[src/rtl/button_debouncer_pkg.sv]
// Shared types and default timing constants for the push-button debouncer.
package button_debouncer_pkg;

  localparam int unsigned CLK_HZ                  = 50_000_000;
  localparam int unsigned DEBOUNCE_MS             = 20;
  localparam int unsigned DEFAULT_DEBOUNCE_CYCLES = (CLK_HZ / 1000) * DEBOUNCE_MS;
  localparam int unsigned DEFAULT_CNT_W           = 21;
  localparam int unsigned DEFAULT_PRESS_CNT_W     = 8;

  typedef enum logic [1:0] {
    ST_RELEASED     = 2'd0,
    ST_PRESS_WAIT   = 2'd1,
    ST_PRESSED      = 2'd2,
    ST_RELEASE_WAIT = 2'd3
  } db_state_e;

  // CPU-visible press handshake flags
  typedef struct packed {
    logic pending;
    logic overrun;
  } press_status_t;

endpackage : button_debouncer_pkg

[src/rtl/sync_2ff.sv]
// Two-flop synchronizer for a single asynchronous board input.
module sync_2ff #(
  parameter logic RESET_VAL = 1'b1
) (
  input  logic clk,
  input  logic rst_n,
  input  logic d,
  output logic q
);

  logic meta_q, meta_d;
  logic sync_q, sync_d;

  always_comb begin
    meta_d = d;
    sync_d = meta_q;
  end

  always_ff @(posedge clk or negedge rst_n) begin
    if (!rst_n) begin
      meta_q <= RESET_VAL;
      sync_q <= RESET_VAL;
    end else begin
      meta_q <= meta_d;
      sync_q <= sync_d;
    end
  end

  assign q = sync_q;

endmodule : sync_2ff

[src/rtl/button_debouncer.sv]
// Debounces an active-low push-button and exposes a press pulse, a press
// counter and a pending/overrun handshake for CPU polling.
module button_debouncer
  import button_debouncer_pkg::*;
#(
  parameter int unsigned DEBOUNCE_CYCLES = DEFAULT_DEBOUNCE_CYCLES,
  parameter int unsigned CNT_W           = DEFAULT_CNT_W,
  parameter int unsigned PRESS_CNT_W     = DEFAULT_PRESS_CNT_W
) (
  input  logic                   clk,
  input  logic                   rst_n,
  input  logic                   btn_raw_n,
  input  logic                   ack,
  output logic                   btn_n,
  output logic                   press_pulse,
  output logic                   pending,
  output logic                   overrun,
  output logic [PRESS_CNT_W-1:0] press_count
);

  localparam logic [CNT_W-1:0] CNT_LAST = CNT_W'(DEBOUNCE_CYCLES - 1);
  localparam logic [CNT_W-1:0] CNT_ONE  = CNT_W'(1);

  logic                   sync_n;
  db_state_e              state_q, state_d;
  logic [CNT_W-1:0]       cnt_q, cnt_d;
  logic                   btn_n_q, btn_n_d;
  logic                   press_pulse_q, press_pulse_d;
  press_status_t          status_q, status_d;
  logic [PRESS_CNT_W-1:0] press_count_q, press_count_d;
  logic                   accept_c;

  sync_2ff #(
    .RESET_VAL (1'b1)
  ) u_sync (
    .clk   (clk),
    .rst_n (rst_n),
    .d     (btn_raw_n),
    .q     (sync_n)
  );

  // State register and all registered outputs
  always_ff @(posedge clk or negedge rst_n) begin
    if (!rst_n) begin
      state_q       <= ST_RELEASED;
      cnt_q         <= '0;
      btn_n_q       <= 1'b1;
      press_pulse_q <= 1'b0;
      status_q      <= '0;
      press_count_q <= '0;
    end else begin
      state_q       <= state_d;
      cnt_q         <= cnt_d;
      btn_n_q       <= btn_n_d;
      press_pulse_q <= press_pulse_d;
      status_q      <= status_d;
      press_count_q <= press_count_d;
    end
  end

  // Debounce FSM: cnt_q counts consecutive synchronized samples agreeing
  // with the candidate level; it never exceeds DEBOUNCE_CYCLES-1.
  always_comb begin
    state_d  = state_q;
    cnt_d    = cnt_q;
    btn_n_d  = btn_n_q;
    accept_c = 1'b0;

    unique case (state_q)
      ST_RELEASED: begin
        if (!sync_n) begin
          state_d = ST_PRESS_WAIT;
          cnt_d   = CNT_ONE;
        end else begin
          cnt_d = '0;
        end
      end

      ST_PRESS_WAIT: begin
        if (sync_n) begin
          state_d = ST_RELEASED;
          cnt_d   = '0;
        end else if (cnt_q == CNT_LAST) begin
          state_d  = ST_PRESSED;
          cnt_d    = '0;
          btn_n_d  = 1'b0;
          accept_c = 1'b1;
        end else begin
          cnt_d = cnt_q + CNT_ONE;
        end
      end

      ST_PRESSED: begin
        if (sync_n) begin
          state_d = ST_RELEASE_WAIT;
          cnt_d   = CNT_ONE;
        end else begin
          cnt_d = '0;
        end
      end

      ST_RELEASE_WAIT: begin
        if (!sync_n) begin
          state_d = ST_PRESSED;
          cnt_d   = '0;
        end else if (cnt_q == CNT_LAST) begin
          state_d = ST_RELEASED;
          cnt_d   = '0;
          btn_n_d = 1'b1;
        end else begin
          cnt_d = cnt_q + CNT_ONE;
        end
      end

      default: begin
        state_d = ST_RELEASED;
        cnt_d   = '0;
        btn_n_d = 1'b1;
      end
    endcase
  end

  // Press event, counter and handshake; a new press wins over a same-cycle ack
  always_comb begin
    press_pulse_d = accept_c;
    press_count_d = press_count_q;
    status_d      = status_q;

    if (accept_c) begin
      press_count_d    = press_count_q + PRESS_CNT_W'(1);
      status_d.pending = 1'b1;
      if (!ack && status_q.pending) begin
        status_d.overrun = 1'b1;
      end
    end else if (ack) begin
      status_d.pending = 1'b0;
      status_d.overrun = 1'b0;
    end
  end

  assign btn_n       = btn_n_q;
  assign press_pulse = press_pulse_q;
  assign pending     = status_q.pending;
  assign overrun     = status_q.overrun;
  assign press_count = press_count_q;

endmodule : button_debouncer
[config.mk]
export PLATFORM = asap7
export DESIGN_NAME = button_debouncer
export DESIGN_NICKNAME = d
export VERILOG_FILES = /design/src/rtl/button_debouncer_pkg.sv /design/src/rtl/sync_2ff.sv /design/src/rtl/button_debouncer.sv
export SDC_FILE = /design/constraint.sdc
export NUM_CORES = 1
export LEC_CHECK = 0
export BUFFER_PORTS_ARGS = -buffer_cell BUFx2_ASAP7_75t_R
export CORE_UTILIZATION = 59
export CORNER = WC
export CTS_CLUSTER_DIAMETER = 15
export DETAILED_ROUTE_END_ITERATION = 10
export HOLD_SLACK_MARGIN = 8.0
export MAX_ROUTING_LAYER = M5
export PLACE_DENSITY = 0.8
export SLEW_MARGIN = 20
export SYNTH_ARGS = -nofsm -noshare
export SYNTH_HDL_FRONTEND = slang
export SYNTH_SLANG_ARGS = --single-unit
[constraint.sdc]
# times in ps, capacitances in fF
create_clock -name clk -period 554 [get_ports clk]
set_input_delay 55.4 -clock clk [delete_from_list [all_inputs] [get_ports clk]]
set_output_delay 55.4 -clock clk [all_outputs]
set_load 1 [all_outputs]
==> flow_summary.json, run 1 <==
{
  "io_pins": 16,
  "setup_slack_ps": 34.5,
  "area_delta_synth_final_pct": 21.3,
  "synth_area_leaders": "DFFASRHQNx1 (54%), AND3x1 (6.3%), XNOR2x2 (5.5%), NAND2x1 (4.3%), INVx1 (3.3%)",
  "hold_slack_ps": 14.6,
  "required_ps": 604,
  "slowest_delay_ps": 117,
  "viasPerCell": 6.08,
  "synth-seq-cells": 37,
  "die_h_um": 8.66,
  "hold_path.class": "input pin to async pin",
  "drv_cap": 0,
  "finalHoldViolCount": 0,
  "grt_usage_pct": 9.12,
  "fin_nets": 233,
  "ant_nets": 0,
  "dr_total_vias": 1689,
  "drc": 0,
  "cts.sinks": 37,
  "startpoint_type": "flip-flop",
  "die_area_um2": 75.0,
  "drtIter0Drc": 17,
  "syn_area_um2": 26.2,
  "syn_avg_cell_area_um2": 0.160,
  "max_slew_margin_pct": 63.1,
  "fmax_ghz": 1.92,
  "powerDensity_nw_per_um2": 2580,
  "drt_first_pass_iters": 2,
  "layout-drive-gt1-share_pct": 29.1,
  "grt_pass1_wl_um": 687,
  "dpl_worst_slack_ps": 50.1,
  "grt_overflow_total": 0,
  "ys_seq_area_share_pct": 53.5,
  "yosys_warnings": 1,
  "cts_root_buf": "BUFx2",
  "grt_start_max_net_pins": 38,
  "worstSkewPairLatency_ps": 78,
  "clock_skew_ps": 8.08,
  "dp_hpwl_um": 287,
  "cts_setup_buffers": 0,
  "h-tree-depth": 2,
  "row_count": 24,
  "p_leak_nw": 319,
  "status": "completed",
  "crit_top_cell": "OR4x1",
  "arrival_ps": 570,
  "worstSetupPathType": "flip-flop to flip-flop",
  "synth_cells": 164,
  "initial_core_util_pct": 61.4,
  "postRouteWirelength_um": 411,
  "grt_pass1_vias": 1500,
  "rsz0062_at_grt": "no",
  "final.min_clock_period_ps": 520,
  "cts_buffers": 5,
  "tightest_slew_ps": 118,
  "diodes": 0,
  "cts_tree": "built",
  "path_cells": "OR5x2 -> OR4x1 -> BUFx2 -> OR4x1 -> NAND2x1 -> AND3x1",
  "core_um2": 42.7,
  "path_max_fanout": 7,
  "slew_violations": 0,
  "fin_crit_sh_pct": 93.8,
  "die_x_um": 8.66,
  "vdd_drop_max_mv": 1.04,
  "path_clk_slew_ps": 52,
  "yosys.area.top_type": "DFFASRHQNx1",
  "setup_viol": 0,
  "io_buffers": 15,
  "fin_setup_tns_ps": 0,
  "endpoint_kind": "flip-flop",
  "cts_buffer_depth": 2,
  "wl_per_cell_um": 1.48,
  "synth_cell_types": 29,
  "place.gp.congestion": 0.561,
  "critPathSlowestCell": "DFFASRHQNx1",
  "yosysTopAreaCellShare_pct": 53.5
}
==> sequential cells by signal, summed over array words and instances (netlist names) <==
signal and cells:
pending 1, overrun 1, u_sync.q 1, btn_n 1
state_q 2, cnt_q 21, u_sync.meta_q 1, press_pulse 1
press_count 8
==> path summary, 6_finish.rpt <==
check / slack, ps / end / start / cells past startpoint
hold reg to reg: 67 / u_sync.q$_DFF_PN1_ / u_sync.meta_q$_DFF_PN1_ / 1
setup reg to reg: 34 / cnt_q[14]$_DFF_PN0_ / cnt_q[2]$_DFF_PN0_ / 6
max in group asynchronous: 474 / btn_n$_DFFE_PN1P_ / rst_n / 3
min in group clk: 22 / u_sync.meta_q$_DFF_PN1_ / btn_raw_n / 3
setup / recovery: 34 / cnt_q[14]$_DFF_PN0_ / cnt_q[2]$_DFF_PN0_ / 6
hold / removal: 15 / press_pulse$_DFF_PN0_ / rst_n / 3
==> cell type report <==
type	instances	area, um2
multi-input cells	101	10.8
repair buffers	27	2.19
inverters	20	0.875
fillers	218	10.9
flip-flops and latches	37	14.0
well taps	48	1.40
tie cells	37	1.62
clock buffers	8	0.846
==> Yosys cell counts, drive strengths merged <==
master / count
NOR2: 3
OR3: 6
OA21: 3
OR5: 2
BUF: 5
OR4: 7
NOR3: 1
AND5: 3
NAND3: 1
AND2: 8
INV: 20
XNOR2: 9
AO21: 2
AOI211: 1
AND3: 20
DFFASRHQN: 37
TIEHI: 1
XOR2: 4
OAI21: 4
NAND2: 13
AND4: 6
AOI21: 2
OR2: 5
AO22: 1
==> metal layers <==
layer  share of wire, %  wire length, um  track usage [%]  up-vias
M1                    -                -                -      642
M2                   37              151             15.3      943
M3                   53              218             14.0       83
M4                  6.6               27             2.40       21
M5                  3.4               14             2.62        0
M6                    0                0                -        0
M7                    0                0                -        -
==> critical path: cells and delay by family, from the launching register on <==
kind	cells	cell delay [ps]
buf+inv	1	50
flops	1	117
simple gates	5	323
==> through the flow <==
step                power (mW)  utilization [%]  instance area [um2]  instances
CTS                     0.0817             73.1                 31.2        273
global placement        0.0423             70.8                 30.2        263
detailed placement      0.0424             70.8                 30.2        263
floorplan               0.0404                -                 27.8        200
finish                  0.0821             74.4                 31.8        278
global route            0.0847             74.4                 31.8        278
==> repair_timing <==
item / 4_1_cts / 5_1_grt
resized for setup: 0 / 0
hold endpoints to repair: 1 / 10
hold buffers: 2 / 3
==> kinds of logic (layout without fill, tap and decap cells) <==
group	Yosys count	in the layout	synth area share (%)
AND/OR/NAND/NOR	75	75	27.7
flip-flops	37	37	53.5
buffers and inverters	25	55	5.01
AO/OA/AOI/OAI	13	13	5.68
XOR/XNOR	13	13	7.96
other	1	37	0.167
==> layout by cell type, fill, tap and decap left out, types with 2 or more instances in the layout <==
| master | netlist | layout |
|---|---|---|
| INVx1 | 20 | 20 |
| OA21x2 | 3 | 3 |
| BUFx2 | 4 | 30 |
| NOR2x1 | 2 | 2 |
| AND2x4 | 2 | 2 |
| AO21x1 | 2 | 2 |
| XNOR2x2 | 9 | 9 |
| DFFASRHQNx1 | 37 | 37 |
| OR2x2 | 5 | 5 |
| AND5x1 | 3 | 3 |
| OR3x1 | 6 | 6 |
| OR4x1 | 7 | 7 |
| XOR2x2 | 4 | 4 |
| NAND2x1 | 13 | 13 |
| TIEHIx1 | 1 | 37 |
| OAI21x1 | 4 | 4 |
| BUFx10 | 0 | 3 |
| AND3x1 | 19 | 19 |
| AOI21x1 | 2 | 2 |
| AND4x1 | 6 | 6 |
| AND2x2 | 6 | 6 |
==> power breakdown <==
part           internal (mW)  switching, mW
Sequential            0.0352       0.000343
Clock                 0.0204         0.0194
Combinational        0.00219        0.00424
(Power assumes the default switching activity.)
==> inputs of run 2 (changes only) <==
==> constraint.sdc (replaced) <==
# times in ps, capacitances in fF
create_clock -name clk -period 595 [get_ports clk]
set_input_delay 178.5 -clock clk [delete_from_list [all_inputs] [get_ports clk]]
set_output_delay 178.5 -clock clk [all_outputs]
set_load 1 [all_outputs]
==> run 2 against run 1 <==
Combinational power decreased by 28%. Cell count decreased by 3.6%. Clock power decreased by 6.5%. Maximum frequency decreased by 4.2%. Total power decreased by 8.2%. Flip-flop and latch count unchanged. Sequential power decreased by 6.4%. Count of clock-buffer cells in the layout decreased by 1. Via count decreased by 1.8%. Critical path type unchanged. Critical endpoint is now cnt_q[20]$_DFF_PN0_. Largest power group unchanged. Highest routed layer unchanged.
==> flow_summary.json, run 2 (synthesis gave the netlist of run 1 again) <==
{
  "layout_common_cells": "DFFASRHQNx1 (37), TIEHIx1 (37), BUFx2 (22), INVx1 (20), AND3x1 (19)",
  "drv_cap": 0,
  "drt_first_pass_iters": 4,
  "grt_usage_pct": 9.11,
  "largest-register": "cnt_q",
  "vdd_drop_max_mv": 0.734,
  "worstSetupPathType": "flip-flop to flip-flop",
  "path_max_fanout": 10,
  "io_buffers": 15,
  "final_area_um2": 30.8,
  "tightest_slew_ps": 218,
  "setup_viol": 0,
  "startpoint_type": "flip-flop",
  "die_area_um2": 75.0,
  "gr-usage-m3_pct": 15.7,
  "required_ps": 646,
  "clock_skew_ps": 7.94,
  "grt_start_max_net_pins": 25,
  "top_usage_layer": "M3",
  "io_pins": 16,
  "post-route-util_pct": 72.2,
  "drtIter0Drc": 24,
  "m2_usage_pct": 13.7,
  "powerDensity_nw_per_um2": 2440,
  "area_delta_synth_final_pct": 17.7,
  "hold_path.class": "flip-flop to flip-flop",
  "dpl_worst_slack_ps": 64.6,
  "cts_buffer_depth": 2,
  "slew_violations": 0,
  "initial_core_util_pct": 61.4,
  "final.min_clock_period_ps": 542,
  "cts_tree": "built",
  "place_inst": 260,
  "ff_latch_area_um2": 14.0,
  "max_slew_margin_pct": 31.8,
  "grt_overflow_total": 0,
  "drc": 0,
  "die_h_um": 8.66,
  "path_clk_slew_ps": 53,
  "worstSkewPairLatency_ps": 78,
  "fin_crit_sh_pct": 91.1,
  "arrival_ps": 593,
  "cts.sinks": 37,
  "hold_buffers": 0,
  "endpoint_kind": "flip-flop",
  "largest_reg_flops": 21,
  "fmax_ghz": 1.84,
  "finalHoldViolCount": 0,
  "wl_per_cell_um": 1.49,
  "row_count": 24,
  "cts_root_buf": "BUFx2",
  "setup_slack_ps": 52.7,
  "postRouteWirelength_um": 400,
  "grt_pass1_wl_um": 679,
  "die_x_um": 8.66,
  "cts_resized": 0,
  "h-tree-depth": 2,
  "status": "completed",
  "dr_total_vias": 1658,
  "core_um2": 42.7,
  "layout-drive-gt1-share_pct": 25.9,
  "fillerInstances": 221,
  "fin_setup_tns_ps": 0,
  "fin_nets": 223,
  "use_m4_pct": 2.50,
  "ant_nets": 0,
  "place.gp.congestion": 0.555,
  "rsz0062_at_grt": "no",
  "grt_pass1_vias": 1550,
  "viasPerCell": 6.19,
  "cts_buffers": 5,
  "instances_no_fill": 268,
  "cts_setup_buffers": 0,
  "dp_hpwl_um": 304,
  "multi_input_area_um2": 10.8,
  "p_leak_nw": 303,
  "dpl_cell_area_um2": 30.0,
  "diodes": 0
}
==> run 2: cell types whose count changed in the layout (fill, tap and decap cells not counted), sizes merged <==
cell,delta
BUF,-11
INV,+1
==> run 2: final timing paths <==
kind                       slack [ps]  cells past startpoint                    start                endpoint
max reg2reg                        53                      5       cnt_q[1]$_DFF_PN0_     cnt_q[20]$_DFF_PN0_
max                                53                      5       cnt_q[1]$_DFF_PN0_     cnt_q[20]$_DFF_PN0_
max in group asynchronous         338                      2                    rst_n      cnt_q[7]$_DFF_PN0_
min reg2reg                        67                      1  u_sync.meta_q$_DFF_PN1_      u_sync.q$_DFF_PN1_
min in group asynchronous         119                      1                    rst_n  state_q[1]$_DFFE_PN0P_
min                                67                      1  u_sync.meta_q$_DFF_PN1_      u_sync.q$_DFF_PN1_
==> run 2: report_power, final <==
part | internal, mW | switching, mW
Sequential | 0.0328 | 0.000488
Clock | 0.0184 | 0.0187
Combinational | 0.00108 | 0.00353
==> run 2: final cells by class <==
| type | instances | area share [%] |
|---|---|---|
| flip-flops and latches | 37 | 45.5 |
| tie cells | 37 | 5.25 |
| multi-input cells | 101 | 35.1 |
| clock inverters | 1 | 0.284 |
| well taps | 48 | 4.54 |
| repair buffers | 17 | 4.02 |
| clock buffers | 7 | 2.51 |
| inverters | 20 | 2.84 |
==> run 2: per-stage QoR <==
step	hold WS [ps]	total power, mW
6_report	66.8	0.0754
3_5_place_dp	68.5	0.0393
3_3_place_gp	67.8	0.0392
4_1_cts	66.9	0.0758
2_1_floorplan	67.2	0.0377
5_1_grt	69.1	0.0778
==> run 2: per-layer routing <==
layer | up-vias | wire, um
M7 | - | 0
M5 | 0 | 7
M6 | 0 | 0
M1 | 622 | -
M2 | 910 | 136
M3 | 111 | 223
M4 | 15 | 32
==> run 2: critical path, cell delays in order (launching register included) <==
cell and delay (ps):
DFFASRHQNx1 122, OR5x2 115, OR4x1 103, OR5x1 91, XOR2x2 57, AND2x4 26
==> inputs of run 3 (changes only) <==
--- a/config.mk
+++ b/config.mk
@@ -5,14 +5,15 @@
 export SDC_FILE = /design/constraint.sdc
 export NUM_CORES = 1
 export LEC_CHECK = 0
+export ABC_AREA = 1
 export BUFFER_PORTS_ARGS = -buffer_cell BUFx2_ASAP7_75t_R
-export CORE_UTILIZATION = 59
+export CORE_UTILIZATION = 60
 export CORNER = WC
 export CTS_CLUSTER_DIAMETER = 15
 export DETAILED_ROUTE_END_ITERATION = 10
 export HOLD_SLACK_MARGIN = 8.0
 export MAX_ROUTING_LAYER = M5
-export PLACE_DENSITY = 0.8
+export PLACE_DENSITY = 0.81
 export SLEW_MARGIN = 20
 export SYNTH_ARGS = -nofsm -noshare
 export SYNTH_HDL_FRONTEND = slang
==> run 3 against run 2 <==
Core utilization fell by 2.8 points. Combinational power rose by 22%. Maximum frequency rose by 14%. Cell area up 30%. Synthesized cell count grew 45%. Flip-flop and latch count unchanged. Clock power hardly changed. Critical path type is now flip-flop to primary output. Count of clock-buffer cells in the layout did not move. Critical path depth fell by 3. Die area up 25%. Routed wire length grew 34%.
==> flow_summary.json, run 3 <==
{
  "status": "completed",
  "dpl_cell_area_um2": 39.1,
  "path_cells": "INVx1 -> BUFx2",
  "wl_per_cell_um": 1.53,
  "postRouteWirelength_um": 535,
  "yosys.area.top_type": "DFFASRHQNx1",
  "p_int_mw": 0.0516,
  "endpoint_kind": "primary output",
  "synthFlopType": "DFFASRHQNx1",
  "hold_path.class": "flip-flop to flip-flop",
  "finalHoldViolCount": 0,
  "holdPathStages": 1,
  "row_count": 28,
  "grt_pass1_vias": 1958,
  "grt_overflow_total": 0,
  "clock_skew_ps": 8.49,
  "syn_avg_cell_area_um2": 0.149,
  "swShare_pct": 32.2,
  "cp_top_family": "flip-flops",
  "drtIter0Drc": 63,
  "worstSkewPairLatency_ps": 80,
  "fin_nets": 297,
  "dpl_worst_slack_ps": 164,
  "die_x_um": 9.69,
  "layout_common_cells": "DFFASRHQNx1 (37), TIEHIx1 (37), INVx1 (32), NOR2x1 (30), NAND2x1 (23)",
  "yosys_warnings": 1,
  "hold_slack_ps": 67.0,
  "viasPerCell": 5.85,
  "cts_setup_buffers": 0,
  "cts_root_buf": "BUFx2",
  "diodes": 0,
  "io_buffers": 15,
  "die_area_um2": 93.9,
  "rr_worst_depth": 6,
  "drc": 0,
  "crit_start": "press_count[5]$_DFFE_PN0P_",
  "synth_common_cells": "DFFASRHQNx1 (37), INVx1 (32), NOR2x1 (30), NAND2x1 (23), AND3x1 (14)",
  "yosys.area_share.adder_pct": 0,
  "max_slew_margin_pct": 43.8,
  "timing.rr.start": "state_q[0]$_DFFE_PN0P_",
  "grt_start_max_net_pins": 26,
  "io_pins": 16,
  "power.switching_mw": 0.0246,
  "setup_slack_ps": 120,
  "synth_cell_types": 29,
  "initial_core_util_pct": 61.6,
  "grt_pass1_wl_um": 886,
  "seq_power_share_pct": 43.7,
  "cp_num_buf_inv": 2,
  "dp_hpwl_um": 418,
  "worstSetupPathType": "flip-flop to primary output",
  "cts_buffer_depth": 2,
  "drt_first_pass_iters": 3,
  "async_reset_ff_share_pct": 100,
  "h-tree-depth": 2,
  "hold_start": "u_sync.meta_q$_DFF_PN1_",
  "p_leak_nw": 408,
  "core_um2": 57.6,
  "yosysTopAreaCellShare_pct": 39.5,
  "place.gp.congestion": 0.537,
  "slowest_delay_ps": 128,
  "syn_area_um2": 35.5,
  "cts_resized": 0,
  "grt_usage_pct": 10.2,
  "fmax_ghz": 2.11,
  "area_delta_synth_final_pct": 12.7,
  "final.min_clock_period_ps": 475,
  "die_h_um": 9.69,
  "final_area_um2": 40.0,
  "vdd_drop_max_mv": 0.642,
  "combPwrFrac_pct": 7.7,
  "dr_total_vias": 2046,
  "clockPowerShare_pct": 48.7,
  "fin_crit_sh_pct": 79.8,
  "tightest_slew_ps": 180,
  "powerDensity_nw_per_um2": 1920,
  "synth_cells": 238,
  "synth_comb_area_leader": "simple AND/OR/NAND/NOR gates",
  "fin_setup_tns_ps": 0,
  "slew_violations": 0,
  "path_max_fanout": 3,
  "synth-seq-cells": 37,
  "drv_cap": 0,
  "synth_compound_area_share_pct": 8.59,
  "cts_tree": "built",
  "arrival_ps": 296,
  "startpoint_type": "flip-flop",
  "largest_reg_flops": 21,
  "path_clk_slew_ps": 56,
  "critPathSlowestCell": "DFFASRHQNx1",
  "ant_nets": 0,
  "synth_most_common_cell": "DFFASRHQNx1",
  "cts.sinks": 37,
  "layout-drive-gt1-share_pct": 28.2,
  "path_depth": 2,
  "synth-xor-area-share_pct": 4.56,
  "largest-register": "cnt_q",
  "cts_buffers": 5,
  "rsz0062_at_grt": "no",
  "ys_seq_area_share_pct": 39.5,
  "synth-simple-area-share_pct": 39.8,
  "hold_buffers": 0,
  "synth_area_leaders": "DFFASRHQNx1 (40%), NOR2x1 (7.4%), NAND2x1 (5.7%), NOR2x2 (4.1%), AND3x4 (4.0%)",
  "required_ps": 417,
  "setup_viol": 0
}
==> run 3: path summary, 6_finish.rpt <==
path	slack, ps	to
worst max-delay path	120	press_count[5]
worst min-delay path	67	u_sync.q$_DFF_PN1_
worst max register to register	157	press_count[6]$_DFFE_PN0P_
worst min register to register	67	u_sync.q$_DFF_PN1_
max in group asynchronous	329	cnt_q[12]$_DFF_PN0_
min in group asynchronous	117	cnt_q[19]$_DFF_PN0_
==> run 3: cell type report <==
class	count	area, um2
well taps	56	1.63
tie cells	37	1.62
fillers	295	17.6
multi-input cells	156	18.8
clock buffers	7	0.744
inverters	40	1.91
clock inverters	1	0.102
flip-flops and latches	37	14.0
repair buffers	16	1.17
==> run 3: cells by family (layout without fill, tap and decap cells) <==
kind of cell              after synthesis  after routing
buffers and inverters                  44             64
xor gates and xnor gates               10             10
AOI/OAI and AO/OA                      27             27
and+or+nand+nor                       119            119
other                                   1             37
DFF                                    37             37
==> run 3: power groups by stage <==
stage	sequential, mW	clock (mW)	combinational, mW
2_1_floorplan	0.0344	0	0.00495
3_3_place_gp	0.0346	0	0.00579
3_5_place_dp	0.0346	0	0.00584
4_1_cts	0.0335	0.0377	0.00585
5_1_grt	0.0335	0.0399	0.00630
6_report	0.0335	0.0373	0.00587
==> run 3: per-layer routing <==
| layer | up-vias | wire (um) | global-route usage, % |
|---|---|---|---|
| M3 | 73 | 274 | 15.7 |
| M4 | 14 | 45 | 2.43 |
| M5 | 0 | 12 | 2.25 |
| M6 | 0 | 0 | - |
| M2 | 1152 | 203 | 17.6 |
| M7 | - | 0 | - |
| M1 | 807 | - | - |
==> run 3: worst register-to-register path: stages (launching register included) <==
cell         delay [ps]
DFFASRHQNx1         141
INVx1                26
AND3x1               89
INVx2                37
NOR3x1               65
AOI21x1              38
NOR2x2               18
==> run 3: metrics by stage <==
step | power (mW) | std cells | util [%]
floorplan | 0.0394 | 274 | -
global placement | 0.0404 | 342 | 68.0
detailed placement | 0.0404 | 342 | 68.0
CTS | 0.0770 | 350 | 69.5
global route | 0.0797 | 350 | 69.5
finish | 0.0766 | 350 | 69.5
